$ cat src/rtl/loader_write_queue.sv
// rtl/loader_write_queue.sv - loader byte-write queue draining into SDRAM access slots
//
// Buffers {addr, data} byte writes from the ROM loader and issues at most one
// SDRAM write per access slot. Each write is held stable for a full slot period.
//
// Ports:
//   clk       - single clock, all state changes on rising edge
//   nreset    - synchronous active-low reset, highest priority
//   wr_req    - loader write strobe, one push per high cycle
//   wr_addr   - byte address qualified by wr_req
//   wr_data   - byte qualified by wr_req
//   slot      - SDRAM access-slot strobe (one cycle in four)
//   flush     - synchronous queue clear
//   mem_we    - write enable to the SDRAM controller
//   mem_addr  - address presented with mem_we
//   mem_data  - data presented with mem_we
//   full      - queue holds DEPTH entries
//   empty     - queue holds zero entries
//   overflow  - sticky, a push was dropped
//   count     - current occupancy
//   wr_count  - completed writes since last flush/reset
module loader_write_queue #(
   parameter int DEPTH = 4,
   parameter int AW    = 22
) (
   input  logic                       clk,
   input  logic                       nreset,
   input  logic                       wr_req,
   input  logic [AW-1:0]              wr_addr,
   input  logic [7:0]                 wr_data,
   input  logic                       slot,
   input  logic                       flush,
   output logic                       mem_we,
   output logic [AW-1:0]              mem_addr,
   output logic [7:0]                 mem_data,
   output logic                       full,
   output logic                       empty,
   output logic                       overflow,
   output logic [$clog2(DEPTH):0]     count,
   output logic [AW-1:0]              wr_count
);

   localparam int PW = $clog2(DEPTH);
   localparam int CW = PW + 1;
   localparam logic [CW-1:0] DEPTH_C = CW'(DEPTH);

   logic [AW+7:0] entries [DEPTH];
   logic [PW-1:0] rd_ptr;
   logic [PW-1:0] wr_ptr;
   logic          pop;
   logic          push;
   logic          drop;

   always_comb begin
      full  = (count == DEPTH_C);
      empty = (count == '0);
      // Flush wins over both ends of the queue for that cycle.
      pop   = slot & ~flush & ~empty;
      // A pop in the same cycle frees the head, so a full queue can still accept.
      push  = wr_req & ~flush & (~full | pop);
      drop  = wr_req & ~flush & full & ~pop;
   end

   // Storage needs no reset: pointers and count define what is valid.
   always_ff @(posedge clk) begin
      if (nreset && push) begin
         entries[wr_ptr] <= {wr_addr, wr_data};
      end
   end

   always_ff @(posedge clk) begin
      if (!nreset) begin
         rd_ptr   <= '0;
         wr_ptr   <= '0;
         count    <= '0;
         overflow <= 1'b0;
         wr_count <= '0;
         mem_we   <= 1'b0;
         mem_addr <= '0;
         mem_data <= '0;
      end else begin
         if (flush) begin
            rd_ptr   <= '0;
            wr_ptr   <= '0;
            count    <= '0;
            overflow <= 1'b0;
            wr_count <= '0;
         end else begin
            if (push) begin
               wr_ptr <= wr_ptr + PW'(1);
            end
            if (pop) begin
               rd_ptr   <= rd_ptr + PW'(1);
               wr_count <= wr_count + AW'(1);
            end
            if (push && !pop) begin
               count <= count + CW'(1);
            end else if (pop && !push) begin
               count <= count - CW'(1);
            end
            if (drop) begin
               overflow <= 1'b1;
            end
         end

         // Outputs move only on slot edges so a write spans a whole slot period.
         // A slot coinciding with flush has pop=0 and so ends the current write.
         if (slot) begin
            mem_we <= pop;
            if (pop) begin
               {mem_addr, mem_data} <= entries[rd_ptr];
            end
         end
      end
   end

endmodule
$ cat config.mk
export PLATFORM = ihp-sg13g2
export DESIGN_NAME = loader_write_queue
export DESIGN_NICKNAME = d
export VERILOG_FILES = /design/src/rtl/loader_write_queue.sv
export SDC_FILE = /design/constraint.sdc
export NUM_CORES = 1
export LEC_CHECK = 0
export ABC_AREA = 0
export BUFFER_PORTS_ARGS = -buffer_cell sg13g2_buf_2
export CORE_ASPECT_RATIO = 1.25
export CORE_UTILIZATION = 45
export CTS_CLUSTER_SIZE = 5
export DETAILED_ROUTE_END_ITERATION = 6
export GPL_TIMING_DRIVEN = 1
export PLACE_DENSITY_LB_ADDON = 0.08
export SLEW_MARGIN = 0
export SYNTH_ARGS = -nofsm -noshare
export SYNTH_HDL_FRONTEND = slang
export SYNTH_SLANG_ARGS = --single-unit
$ cat constraint.sdc
create_clock -name clk -period 1.4 [get_ports clk]
set_input_delay 0.07 -clock clk [delete_from_list [all_inputs] [get_ports clk]]
set_output_delay 0.07 -clock clk [all_outputs]
set_load 0.005 [all_outputs]
Yosys cells after proc, flatten, opt, wreduce, memory -nomap -nowiden
Memories as Yosys holds them, arrays and structs flattened. A register that Yosys moved wholly into a read port is not among the register bits.
Index checks and enable logic that the tools add are counted.
- logic and storage cells: 39
- register bits after elaboration: 31
- memories: 1
- bits of input ports: 35
- RAM bits: 120
- memories (memory ; words ; width ; rd ports ; clocked after memory_dff ; write ports ; RTL line ; text):
    entries ; 4 ; 30 ; 1 ; 1 ; 1 ; 47 ; logic [AW+7:0] entries [DEPTH];
- add/sub/neg operators: 5
- reduce and logical (&&, ||, !) cells: 10
- bitwise logic cells: 12
- equal/unequal tests: 1
- muxes and demuxes: 4
- operator list (kind ; number):
    22-bit by 1-bit adder with 22-bit output (second input constant) ; 1
    1-bit bitwise AND ; 6
    3-bit 2-to-1 mux ; 2
    1-bit inverter ; 5
    2-bit by 1-bit adder with 2-bit output (second input constant) ; 2
    3-bit by 1-bit adder with 3-bit output (second input constant) ; 1
    3-bit equality test (second input constant) ; 1
    1-bit logical AND ; 3
    1-bit logical NOT ; 3
    3-bit logical NOT ; 1
    3-bit by 1-bit subtractor with 3-bit output (second input constant) ; 1
    1-bit 2-to-1 mux ; 2
    2-bit AND reduction ; 1
    2-bit nonzero test ; 1
    2-bit OR reduction ; 1
    1-bit OR ; 1

Longest topological paths before layout
Gate-level depths: netlist of the first run.
- depth after elaboration: 9
- mapped depth: 9

Least setup slack after synthesis of the first run
No wires, ideal clock.
- kind: flip-flop to flip-flop
- start: register count[0]
- end: register mem_addr[10]
- path slack: 0.306 ns
- data required time: 1.283 ns
- period minus slack after synthesis: 1.094 ns
- buffers on the path: 4
- arrival: 0.977 ns
- library setup time: 0.117 ns
- stages on the path, launching flop included: 10
- cell sequence: dfrbpq_1 buf_8 or3_1 buf_8 inv_4 nor2_1 buf_4 buf_8 mux2_1 and2_1
- word-level cells in the longest chain between the ends: 4
- ends and longest elaborated chain (what ; RTL line ; text):
    start, declared ; 39 ; output logic [$clog2(DEPTH):0] count,
    start signal, assigned ; 97 ; count <= count + CW'(1);
    start signal, assigned ; 99 ; count <= count - CW'(1);
    3-bit logical NOT ; 56 ; empty = (count == '0);
    named net empty ; 37 ; output logic empty,
    1-bit inverter ; 58 ; pop = slot & ~flush & ~empty;
    1-bit bitwise AND ; 58 ;
    2-bit AND reduction (no line) ; n/a ;
    end signal, assigned ; 111 ; {mem_addr, mem_data} <= entries[rd_ptr];
    end, declared ; 34 ; output logic [AW-1:0] mem_addr,
The timed path passes the listed nets, and every way through them passes these cells.
A chain may end at the register's enable or synchronous reset.

Final worst setup path of the first run
- start: register count[0]
- end: memory entries[2][6] (netlist name)
- word-level cells in the longest chain between the ends: 8
- elaborated cells on any way between the ends: 10
- those cells by class: eq/ne: 1; mux: 2; bitwise: 5; reduce/logical: 2
- ends and longest elaborated chain (what ; RTL line ; text):
    3-bit logical NOT ; 56 ;
    1-bit inverter ; 58 ;
    1-bit bitwise AND ; 58 ;
    1-bit OR (*) ; 60 ; push = wr_req & ~flush & (~full | pop);
    1-bit bitwise AND (*) ; 60 ;
    1-bit logical AND (*) ; 66 ; if (nreset && push) begin
    1-bit 2-to-1 mux (*) ; 66 ;
    1-bit 2-to-1 mux (implied by the code) (*) ; 67 ; entries[wr_ptr] <= {wr_addr, wr_data};
    end, declared ; 47 ;
Every way passes the cells marked *; elsewhere a longest branch is shown, timed or not.

==> results.sh, run 1 <==
export IMPL_dr_pass1_iters=4
export IMPL_crit_path_start_kind="register"
export IMPL_io_pins=94
export IMPL_r2r_end="entries[2][6]"
export IMPL_drt_iter0_markers=163
export IMPL_std_cell_rows=54
export IMPL_tns_ns=0
export IMPL_crit_type="register to register"
export IMPL_final_max_slew_viol_count=0
export IMPL_reg2reg_slack_ns=0.10
export IMPL_seq_area_frac_synth=0.563
export IMPL_antenna_found_initial=0
export IMPL_port_buffers=93
export IMPL_hpwl_um=19800
export IMPL_reg2reg_from="count[0]"
export IMPL_root_buffer="buf_8"
export IMPL_drv_fanout=1
export IMPL_whs_path_depth=3
export IMPL_cts_tree="done"
export IMPL_period_share=0.925
export IMPL_critPathMaxStageDelay_ns=0.26
export IMPL_cp_top_family="simple AND/OR/NAND/NOR gates"
export IMPL_pwr_density_cell_nw_per_um2=677
export IMPL_vias=5381
export IMPL_h_tree_depth=5
export IMPL_grt_pass1_vias=6004
export IMPL_dieWidth_um=202
export IMPL_reg2reg_depth=6
export IMPL_hold_violations=0
export IMPL_routed_wl_um=26500
export IMPL_drc=0
export IMPL_vias_per_cell=5.49
export IMPL_critPathRequiredTime_ns=1.65
export IMPL_worstPathMaxFanout=8
export IMPL_critPathBufInv=2
export IMPL_worstPathArrival_ns=1.54
export IMPL_violations="max-fanout violations"
export IMPL_crit_path_cell_trace="nor2_2, a21oi_2, and4_1, buf_8, buf_4, mux2_1"
export IMPL_grt_max_degree=17
export IMPL_metal2_length_um=14500
export IMPL_min_to="wr_count[0]"
export IMPL_mostFrequentLayoutCells="181 x dfrbpq_1, 181 x tiehi, 106 x buf_2"
export IMPL_yosysWarnings=1
export IMPL_finalSetupViolCount=0
export IMPL_relSlewSlack=0.865
export IMPL_worstSkewPairLatency_ns=0.37
export IMPL_hp_class="primary input to register"
export IMPL_period_needed_ns=1.30
export IMPL_clk_path_buf_depth=3
export IMPL_syn2layout_area_growth_pct=25.7
export IMPL_p_total_mw=13.4
export IMPL_final_layout_size_suffix_gt1_frac=0.253
export IMPL_synth_area_um2=15700
export IMPL_nFillCells=1700
export IMPL_p_leak_nw=1040
export IMPL_final_area_um2=19800
export IMPL_taps=0
export IMPL_peakVddDrop_mv=16.3
export IMPL_drtAntennaViolNets=0
export IMPL_yosys_cell_types_count=36
export IMPL_run_status="finished with violations"
export IMPL_syn_inst=596
export IMPL_routed_wl_metal4_um=282
export IMPL_placed_area_um2=17700
export IMPL_grt_overflow=0
export IMPL_cap_violations=0
export IMPL_wl_metal3_um=11700
export IMPL_routabilityCongestion=0.503
export IMPL_fmax_mhz=772
export IMPL_start_util=0.463
export IMPL_hp_start="flush"
export IMPL_final_nets=1007
export IMPL_dieArea_um2=49400
export IMPL_skew_ns=0.00574
export IMPL_die_y_um=244
export IMPL_rsz0062_at_grt="false"
export IMPL_end_kind="register"
export IMPL_cts_sinks=181
export IMPL_worstMarginPinSlew_ns=0.338
export IMPL_antennaDiodeCount=0
export IMPL_wl_per_cell_um=27.0
export IMPL_grt_pass1_wl_um=41900
export IMPL_cts_clk_slew_worst_paths_ns=0.03
export IMPL_core_um2=34000
export IMPL_cts_buffers=49
export IMPL_crit_slowest_cell="dfrbpq_1"
export IMPL_grt_total_usage=0.0740
export IMPL_avgSynthCellArea_um2=26.4
export IMPL_synth_seq_cells=181
-- per-layer routing --
metal	GRT usage	up-vias	share of wire
Metal4	0	0	0.011
Metal5	0	-	0
Metal3	0.117	45	0.44
Metal1	-	2907	-
Metal2	0.187	2429	0.55
-- flip-flops by register name (all words and copies together), names as in the netlist --
register / count
overflow: 1
rd_ptr: 2
wr_ptr: 2
wr_count: 22
entries: 120
count: 3
mem_addr: 22
mem_we: 1
mem_data: 8
-- area by class of cell --
class,instances,area (um2),share of cell area
Timing Repair Buffer,194,2220,0.112
Tie cell,181,1310,0.0664
Clock inverter,11,59.9,0.00303
Clock buffer,49,1500,0.0760
Inverter,9,54.4,0.00275
Multi-Input combinational cell,356,5770,0.291
Sequential cell,181,8870,0.448
-- cell usage after synthesis --
library cell	count	share of area
buf_1	12	0.0055
nand2b_1	4	0.0023
tiehi	1	0.00046
nor3_1	1	0.00058
dfrbpq_1	181	0.56
nor4_1	2	0.0014
mux2_2	61	0.077
buf_2	9	0.0052
nand4_1	13	0.0090
nand3_1	11	0.0063
buf_4	5	0.0046
a21o_1	3	0.0024
or4_1	3	0.0028
nor2_1	14	0.0065
buf_8	11	0.016
a21oi_2	1	0.00092
nand2b_2	1	0.00092
and2_1	35	0.020
inv_1	8	0.0028
nor2b_2	1	0.00081
inv_4	1	0.00069
nor2b_1	3	0.0017
buf_16	12	0.035
or3_1	10	0.0081
nand3b_1	3	0.0024
a22oi_1	1	0.00069
o21ai_1	15	0.0086
nand2_1	12	0.0055
mux2_1	91	0.10
nor2_2	1	0.00069
a21oi_1	20	0.012
mux4_1	30	0.073
xnor2_1	6	0.0055
and4_1	6	0.0055
and3_1	4	0.0032
xor2_1	4	0.0037
-- where the power goes --
part | switching, mW | internal (mW) | total (mW)
combinational | 0.244 | 0.502 | 0.747
clock | 1.64 | 3.41 | 5.05
sequential | 0.124 | 7.48 | 7.60
total | 2.01 | 11.4 | 13.4
-- cells by family (layout without fill, tap and decap cells) --
group / count (synthesis) / after routing / share of synthesized area
mux: 182 / 182 / 0.255
flops: 181 / 181 / 0.563
simple gates: 124 / 124 / 0.0779
buf+inv: 58 / 263 / 0.0699
compound gates: 40 / 40 / 0.0242
xor+xnor: 10 / 10 / 0.00922
other cells: 1 / 181 / 0.000461
-- worst max path at each step --
| stage | start | end | cells past startpoint |
|---|---|---|---|
| after floorplan | count[0] | mem_addr[10] | 9 |
| after global placement | count[2] | entries[0][14] | 6 |
| after detailed placement | count[0] | entries[0][13] | 6 |
| after CTS | count[0] | entries[0][13] | 6 |
| after global routing | count[0] | entries[2][4] | 6 |
| final | count[0] | entries[2][6] | 6 |
-- per-stage QoR --
| stage | hold WS [ns] | util | setup WS (ns) | cells |
|---|---|---|---|---|
| after global placement | 0.284 | 0.520 | 0.136 | 887 |
| after CTS | 0.0319 | 0.582 | 0.0297 | 980 |
| after floorplan | 0.199 | - | 0.306 | 776 |
| final | 0.0491 | 0.582 | 0.105 | 981 |
| after global routing | 0.0432 | 0.582 | 0.00226 | 981 |
| after detailed placement | 0.289 | 0.520 | 0.0492 | 887 |
-- repair_timing --
item,in CTS,in global routing
hold buffers,33,0
gates resized for setup,0,2
endpoints found under the setup margin,0,32
setup buffers,0,1
hold endpoints to repair,123,0
-- worst reg2reg max path, stage by stage, from the launching register on --
cell and delay (ns):
dfrbpq_1 0.26, nor2_2 0.11, a21oi_2 0.14, and4_1 0.25, buf_8 0.12, buf_4 0.12, mux2_1 0.17
Power figures use the tool's default switching activity.
==> inputs of run 2 (changes only) <==
CTS_BUF_LIST = sg13g2_buf_8   (was not set)
==> run 2 against run 1 <==
Compared with the run above:
- the flow still finishes with violations (max-fanout violations)
- routed wire length up 0.12%
- die area unchanged
- sequential power about the same
- combinational power about the same
- final area down 1.8%
- non-clock buffer count down 1
- critical endpoint unchanged
- clock-buffer cell count unchanged
- critical path type unchanged
- sequential cell count unchanged
- first-iteration DRC count up 20%
==> results.sh, run 2 (synthesis gave the netlist of run 1 again) <==
export IMPL_peakVddDrop_mv=10.9
export IMPL_hp_start="slot"
export IMPL_core_um2=34000
export IMPL_mostFrequentLayoutCells="181 x dfrbpq_1, 181 x tiehi, 106 x buf_2"
export IMPL_grt_overflow=0
export IMPL_worstPathArrival_ns=1.48
export IMPL_violations="max-fanout violations"
export IMPL_routabilityCongestion=0.503
export IMPL_hp_class="primary input to register"
export IMPL_antennaDiodeCount=0
export IMPL_largest_register="entries"
export IMPL_crit_path_cell_trace="nor2_2, a21oi_2, and4_1, buf_8, buf_4, mux2_1"
export IMPL_cts_tree="done"
export IMPL_hold_violations=0
export IMPL_worstMarginPinSlew_ns=0.337
export IMPL_reg2reg_slack_ns=0.11
export IMPL_dr_pass1_iters=4
export IMPL_cap_violations=0
export IMPL_tns_ns=0
export IMPL_taps=0
export IMPL_drc=0
export IMPL_largest_reg_flops=120
export IMPL_cts_sinks=181
export IMPL_dieWidth_um=202
export IMPL_io_pins=94
export IMPL_grt_max_degree=17
export IMPL_die_y_um=244
export IMPL_routed_wl_um=26500
export IMPL_whs_path_depth=4
export IMPL_finalSetupViolCount=0
export IMPL_critPathLaunch="count[0]"
export IMPL_grt_use_metal4=0
export IMPL_skew_ns=0.00551
export IMPL_use_metal2=0.187
export IMPL_run_status="finished with violations"
export IMPL_utilization=0.571
export IMPL_placedCellCount=887
export IMPL_antenna_found_initial=0
export IMPL_reg2reg_depth=6
export IMPL_grt_pass1_wl_um=42000
export IMPL_root_buffer="buf_8"
export IMPL_port_buffers=93
export IMPL_critPathMaxStageDelay_ns=0.26
export IMPL_period_share=0.925
export IMPL_r2r_end="entries[2][6]"
export IMPL_worstSkewPairLatency_ns=0.31
export IMPL_final_max_slew_viol_count=0
export IMPL_final_nets=1006
export IMPL_grt_total_usage=0.0743
export IMPL_dieArea_um2=49400
export IMPL_period_needed_ns=1.29
export IMPL_metal3_usage=0.118
export IMPL_crit_slowest_cell="dfrbpq_1"
export IMPL_reg2reg_from="count[0]"
export IMPL_vias=5368
export IMPL_register_area_um2=8870
export IMPL_relSlewSlack=0.866
export IMPL_grt_busiest_layer="Metal2"
export IMPL_reg_largest_list="entries x120, mem_addr x22, wr_count x22"
export IMPL_cts_clk_slew_worst_paths_ns=0.03
export IMPL_start_util=0.463
export IMPL_std_cell_rows=54
export IMPL_vias_per_cell=5.48
export IMPL_grt_pass1_vias=6009
export IMPL_syn2layout_area_growth_pct=23.4
export IMPL_final_layout_size_suffix_gt1_frac=0.253
export IMPL_p_leak_nw=1050
export IMPL_multi_input_area_um2=5770
export IMPL_h_tree_depth=5
export IMPL_worst_slack_ns=0.105
export IMPL_drv_fanout=1
export IMPL_clk_path_buf_depth=3
export IMPL_critPathRequiredTime_ns=1.59
export IMPL_min_to="overflow"
export IMPL_cts_buffers=49
export IMPL_pwr_density_cell_nw_per_um2=641
export IMPL_worstPathMaxFanout=8
export IMPL_final_cells=980
export IMPL_crit_type="register to register"
export IMPL_dp_slack_ns=0.0492
export IMPL_end_kind="register"
export IMPL_drtAntennaViolNets=0
export IMPL_nFillCells=1732
export IMPL_hpwl_um=19800
export IMPL_crit_path_start_kind="register"
export IMPL_drt_iter0_markers=195
export IMPL_fmax_mhz=772
export IMPL_wl_per_cell_um=27.1
export IMPL_rsz0062_at_grt="false"
[run 2: cell count changes in the layout (fill, tap and decap cells not counted), sizes merged]
cell and change:
dlygate4sd3 -1
[run 2: per-layer routing]
layer	part of all wire	wire length (um)	up-vias
Metal1	-	-	2905
Metal2	0.55	14500	2421
Metal3	0.44	11800	42
Metal4	0.011	284	0
Metal5	0	0	-
[run 2: timing repair]
item                                    in CTS  in global routing
endpoints found under the setup margin       0                 30
resized for setup                            0                  2
hold endpoints to repair                   117                  0
hold buffers                                32                  0
setup buffers                                0                  1
[run 2: worst max path at each step]
stage / end / slack [ns] / depth (start not counted)
final: entries[2][6] / 0.11 / 6
after detailed placement: entries[0][13] / 0.05 / 6
after global routing: entries[2][4] / 0.002 / 6
after global placement: entries[0][14] / 0.14 / 6
after floorplan: mem_addr[10] / 0.31 / 9
after CTS: entries[0][13] / 0.03 / 6
[run 2: power breakdown]
group,switching (mW),internal (mW)
Sequential,0.124,7.48
Clock,1.51,2.59
Combinational,0.245,0.501
Total,1.88,10.6
[run 2: final cells by class]
class	count	area share
repair buffers	193	0.114
inverters	9	0.00280
flip-flops and latches	181	0.456
tie cells	181	0.0676
clock inverters	11	0.00308
clock buffers	49	0.0595
multi-input cells	356	0.297
[run 2: critical path, delay by kind of cell, from the launching register on]
family / cells / cell delay, ns
flops: 1 / 0.26
compound gates: 1 / 0.14
buf+inv: 2 / 0.24
mux: 1 / 0.17
simple gates: 2 / 0.36
[run 2: metrics by stage]
stage | hold slack, ns | area (um2) | power (mW)
finish | 0.0400 | 19400 | 12.4
global route | 0.0418 | 19400 | 12.8
CTS | 0.0231 | 19400 | 12.5
detailed placement | 0.289 | 17700 | 8.35
global placement | 0.284 | 17700 | 8.32
floorplan | 0.199 | 17000 | 8.18
==> inputs of run 3 (changes only) <==
REMOVE_ABC_BUFFERS = 1   (was not set)
SLEW_MARGIN = 15   (was 0)
==> run 3 against run 2 <==
Compared with the run above:
- clock power hardly changed
- sequential share of layout area up 0.47 points
- fmax rose by 0.35%
- sequential cell count unchanged
- via count fell by 1.0%
- register-to-register slack about the same
- sequential power barely moved
- the run still ends with max-fanout violations unresolved
- critical path depth is 1 higher
- final area down 1.0%
- clock skew up 0.0016 ns
- largest cell class unchanged
- critical endpoint is now mem_addr[6]
==> results.sh, run 3 (synthesis gave the netlist of run 1 again) <==
export IMPL_p_total_mw=12.4
export IMPL_worstSkewPairLatency_ns=0.31
export IMPL_period_share=0.922
export IMPL_final_layout_size_suffix_gt1_frac=0.242
export IMPL_start_util=0.463
export IMPL_grt_max_degree=17
export IMPL_syn2layout_area_growth_pct=22.2
export IMPL_worst_slack_ns=0.110
export IMPL_dp_slack_ns=0.0779
export IMPL_end_kind="register"
export IMPL_finalSetupViolCount=0
export IMPL_std_cell_rows=54
export IMPL_final_nets=1000
export IMPL_critPathMaxStageDelay_ns=0.25
export IMPL_fmax_mhz=775
export IMPL_grt_pass1_vias=6094
export IMPL_placed_area_um2=17500
export IMPL_metal3_usage=0.123
export IMPL_peakVddDrop_mv=7.68
export IMPL_final_area_um2=19200
export IMPL_grt_total_usage=0.0744
export IMPL_cap_violations=0
export IMPL_dieWidth_um=202
export IMPL_final_cells=974
export IMPL_die_y_um=244
export IMPL_run_status="finished with violations"
export IMPL_worstPathMaxFanout=8
export IMPL_crit_path_cell_trace="or3_2, inv_4, nor2_1, buf_8, buf_1, mux2_1, and2_1"
export IMPL_pwr_density_cell_nw_per_um2=646
export IMPL_largest_register="entries"
export IMPL_grt_busiest_layer="Metal2"
export IMPL_crit_type="register to register"
export IMPL_hp_class="primary input to register"
export IMPL_use_metal2=0.181
export IMPL_antennaDiodeCount=0
export IMPL_hold_violations=0
export IMPL_cts_tree="done"
export IMPL_routabilityCongestion=0.512
export IMPL_dieArea_um2=49400
export IMPL_mostFrequentLayoutCells="181 x dfrbpq_1, 181 x tiehi, 107 x buf_2"
export IMPL_drtAntennaViolNets=0
export IMPL_clk_path_buf_depth=3
export IMPL_hpwl_um=19900
export IMPL_worstPathArrival_ns=1.48
export IMPL_worstMarginPinSlew_ns=0.265
export IMPL_port_buffers=93
export IMPL_reg_largest_list="entries x120, mem_addr x22, wr_count x22"
export IMPL_crit_slowest_cell="dfrbpq_1"
export IMPL_io_pins=94
export IMPL_crit_path_start_kind="register"
export IMPL_skew_ns=0.00713
export IMPL_grt_pass1_wl_um=42000
export IMPL_vias_per_cell=5.45
export IMPL_holdWs_ns=0.0459
export IMPL_h_tree_depth=5
export IMPL_rsz0062_at_grt="false"
export IMPL_grt_overflow=0
export IMPL_drc=0
export IMPL_taps=0
export IMPL_post_cts_setup_buffers=0
export IMPL_antenna_found_initial=0
export IMPL_violations="max-fanout violations"
export IMPL_drt_iter0_markers=206
export IMPL_vias=5313
export IMPL_core_um2=34000
export IMPL_wl_per_cell_um=27.2
export IMPL_largest_reg_flops=120
export IMPL_p_leak_nw=1050
export IMPL_grt_use_metal4=0.000642
export IMPL_dr_pass1_iters=4
export IMPL_period_needed_ns=1.29
export IMPL_critPathRequiredTime_ns=1.59
export IMPL_cts_buffers=49
export IMPL_root_buffer="buf_8"
export IMPL_routed_wl_um=26500
export IMPL_placedCellCount=883
export IMPL_cts_sinks=181
export IMPL_cts_clk_slew_worst_paths_ns=0.03
export IMPL_relSlewSlack=0.894
export IMPL_final_max_slew_viol_count=0
export IMPL_drv_fanout=1
run 3: critical path: cells and delay by family (launching register included):
family / cells / cell delay (ns)
buffers and inverters: 3 / 0.36
muxes: 1 / 0.21
and+or+nand+nor: 3 / 0.35
DFF: 1 / 0.25
run 3: cell type report:
type / count / area (um2)
fillers: 1755 / 14800
inverters: 9 / 54.4
tie cells: 181 / 1310
clock buffers: 49 / 1160
repair buffers: 187 / 2010
clock inverters: 11 / 59.9
flip-flops and latches: 181 / 8870
multi-input cells: 356 / 5770
run 3: worst paths after layout:
kind,startpoint,to,slack [ns],cells after the start
setup / recovery,count[1],mem_addr[6],0.11,7
hold / removal,slot,count[2],0.05,4
setup reg to reg,count[1],mem_addr[6],0.11,7
hold reg to reg,overflow,overflow,0.29,2
run 3: metal layers:
layer | up-vias | routed length (um)
Metal3 | 31 | 12300
Metal4 | 0 | 162
Metal1 | 2886 | -
Metal2 | 2396 | 14100
Metal5 | - | 0
run 3: power by group:
| group | internal, mW | total, mW | switching (mW) |
|---|---|---|---|
| registers | 7.48 | 7.60 | 0.125 |
| logic | 0.493 | 0.740 | 0.247 |
| clock network | 2.59 | 4.08 | 1.49 |
run 3: repair_timing:
| action | in CTS | in global routing |
|---|---|---|
| endpoints found under the setup margin | 0 | 38 |
| hold endpoints to repair | 116 | 0 |
| hold buffers | 31 | 0 |
| resized for setup | 0 | 5 |
run 3: through the flow:
step / utilization / TNS, ns
2_1_floorplan: - / -79.11
3_3_place_gp: 0.514 / 0
3_5_place_dp: 0.514 / 0
4_1_cts: 0.565 / 0
5_1_grt: 0.565 / 0
6_report: 0.565 / 0
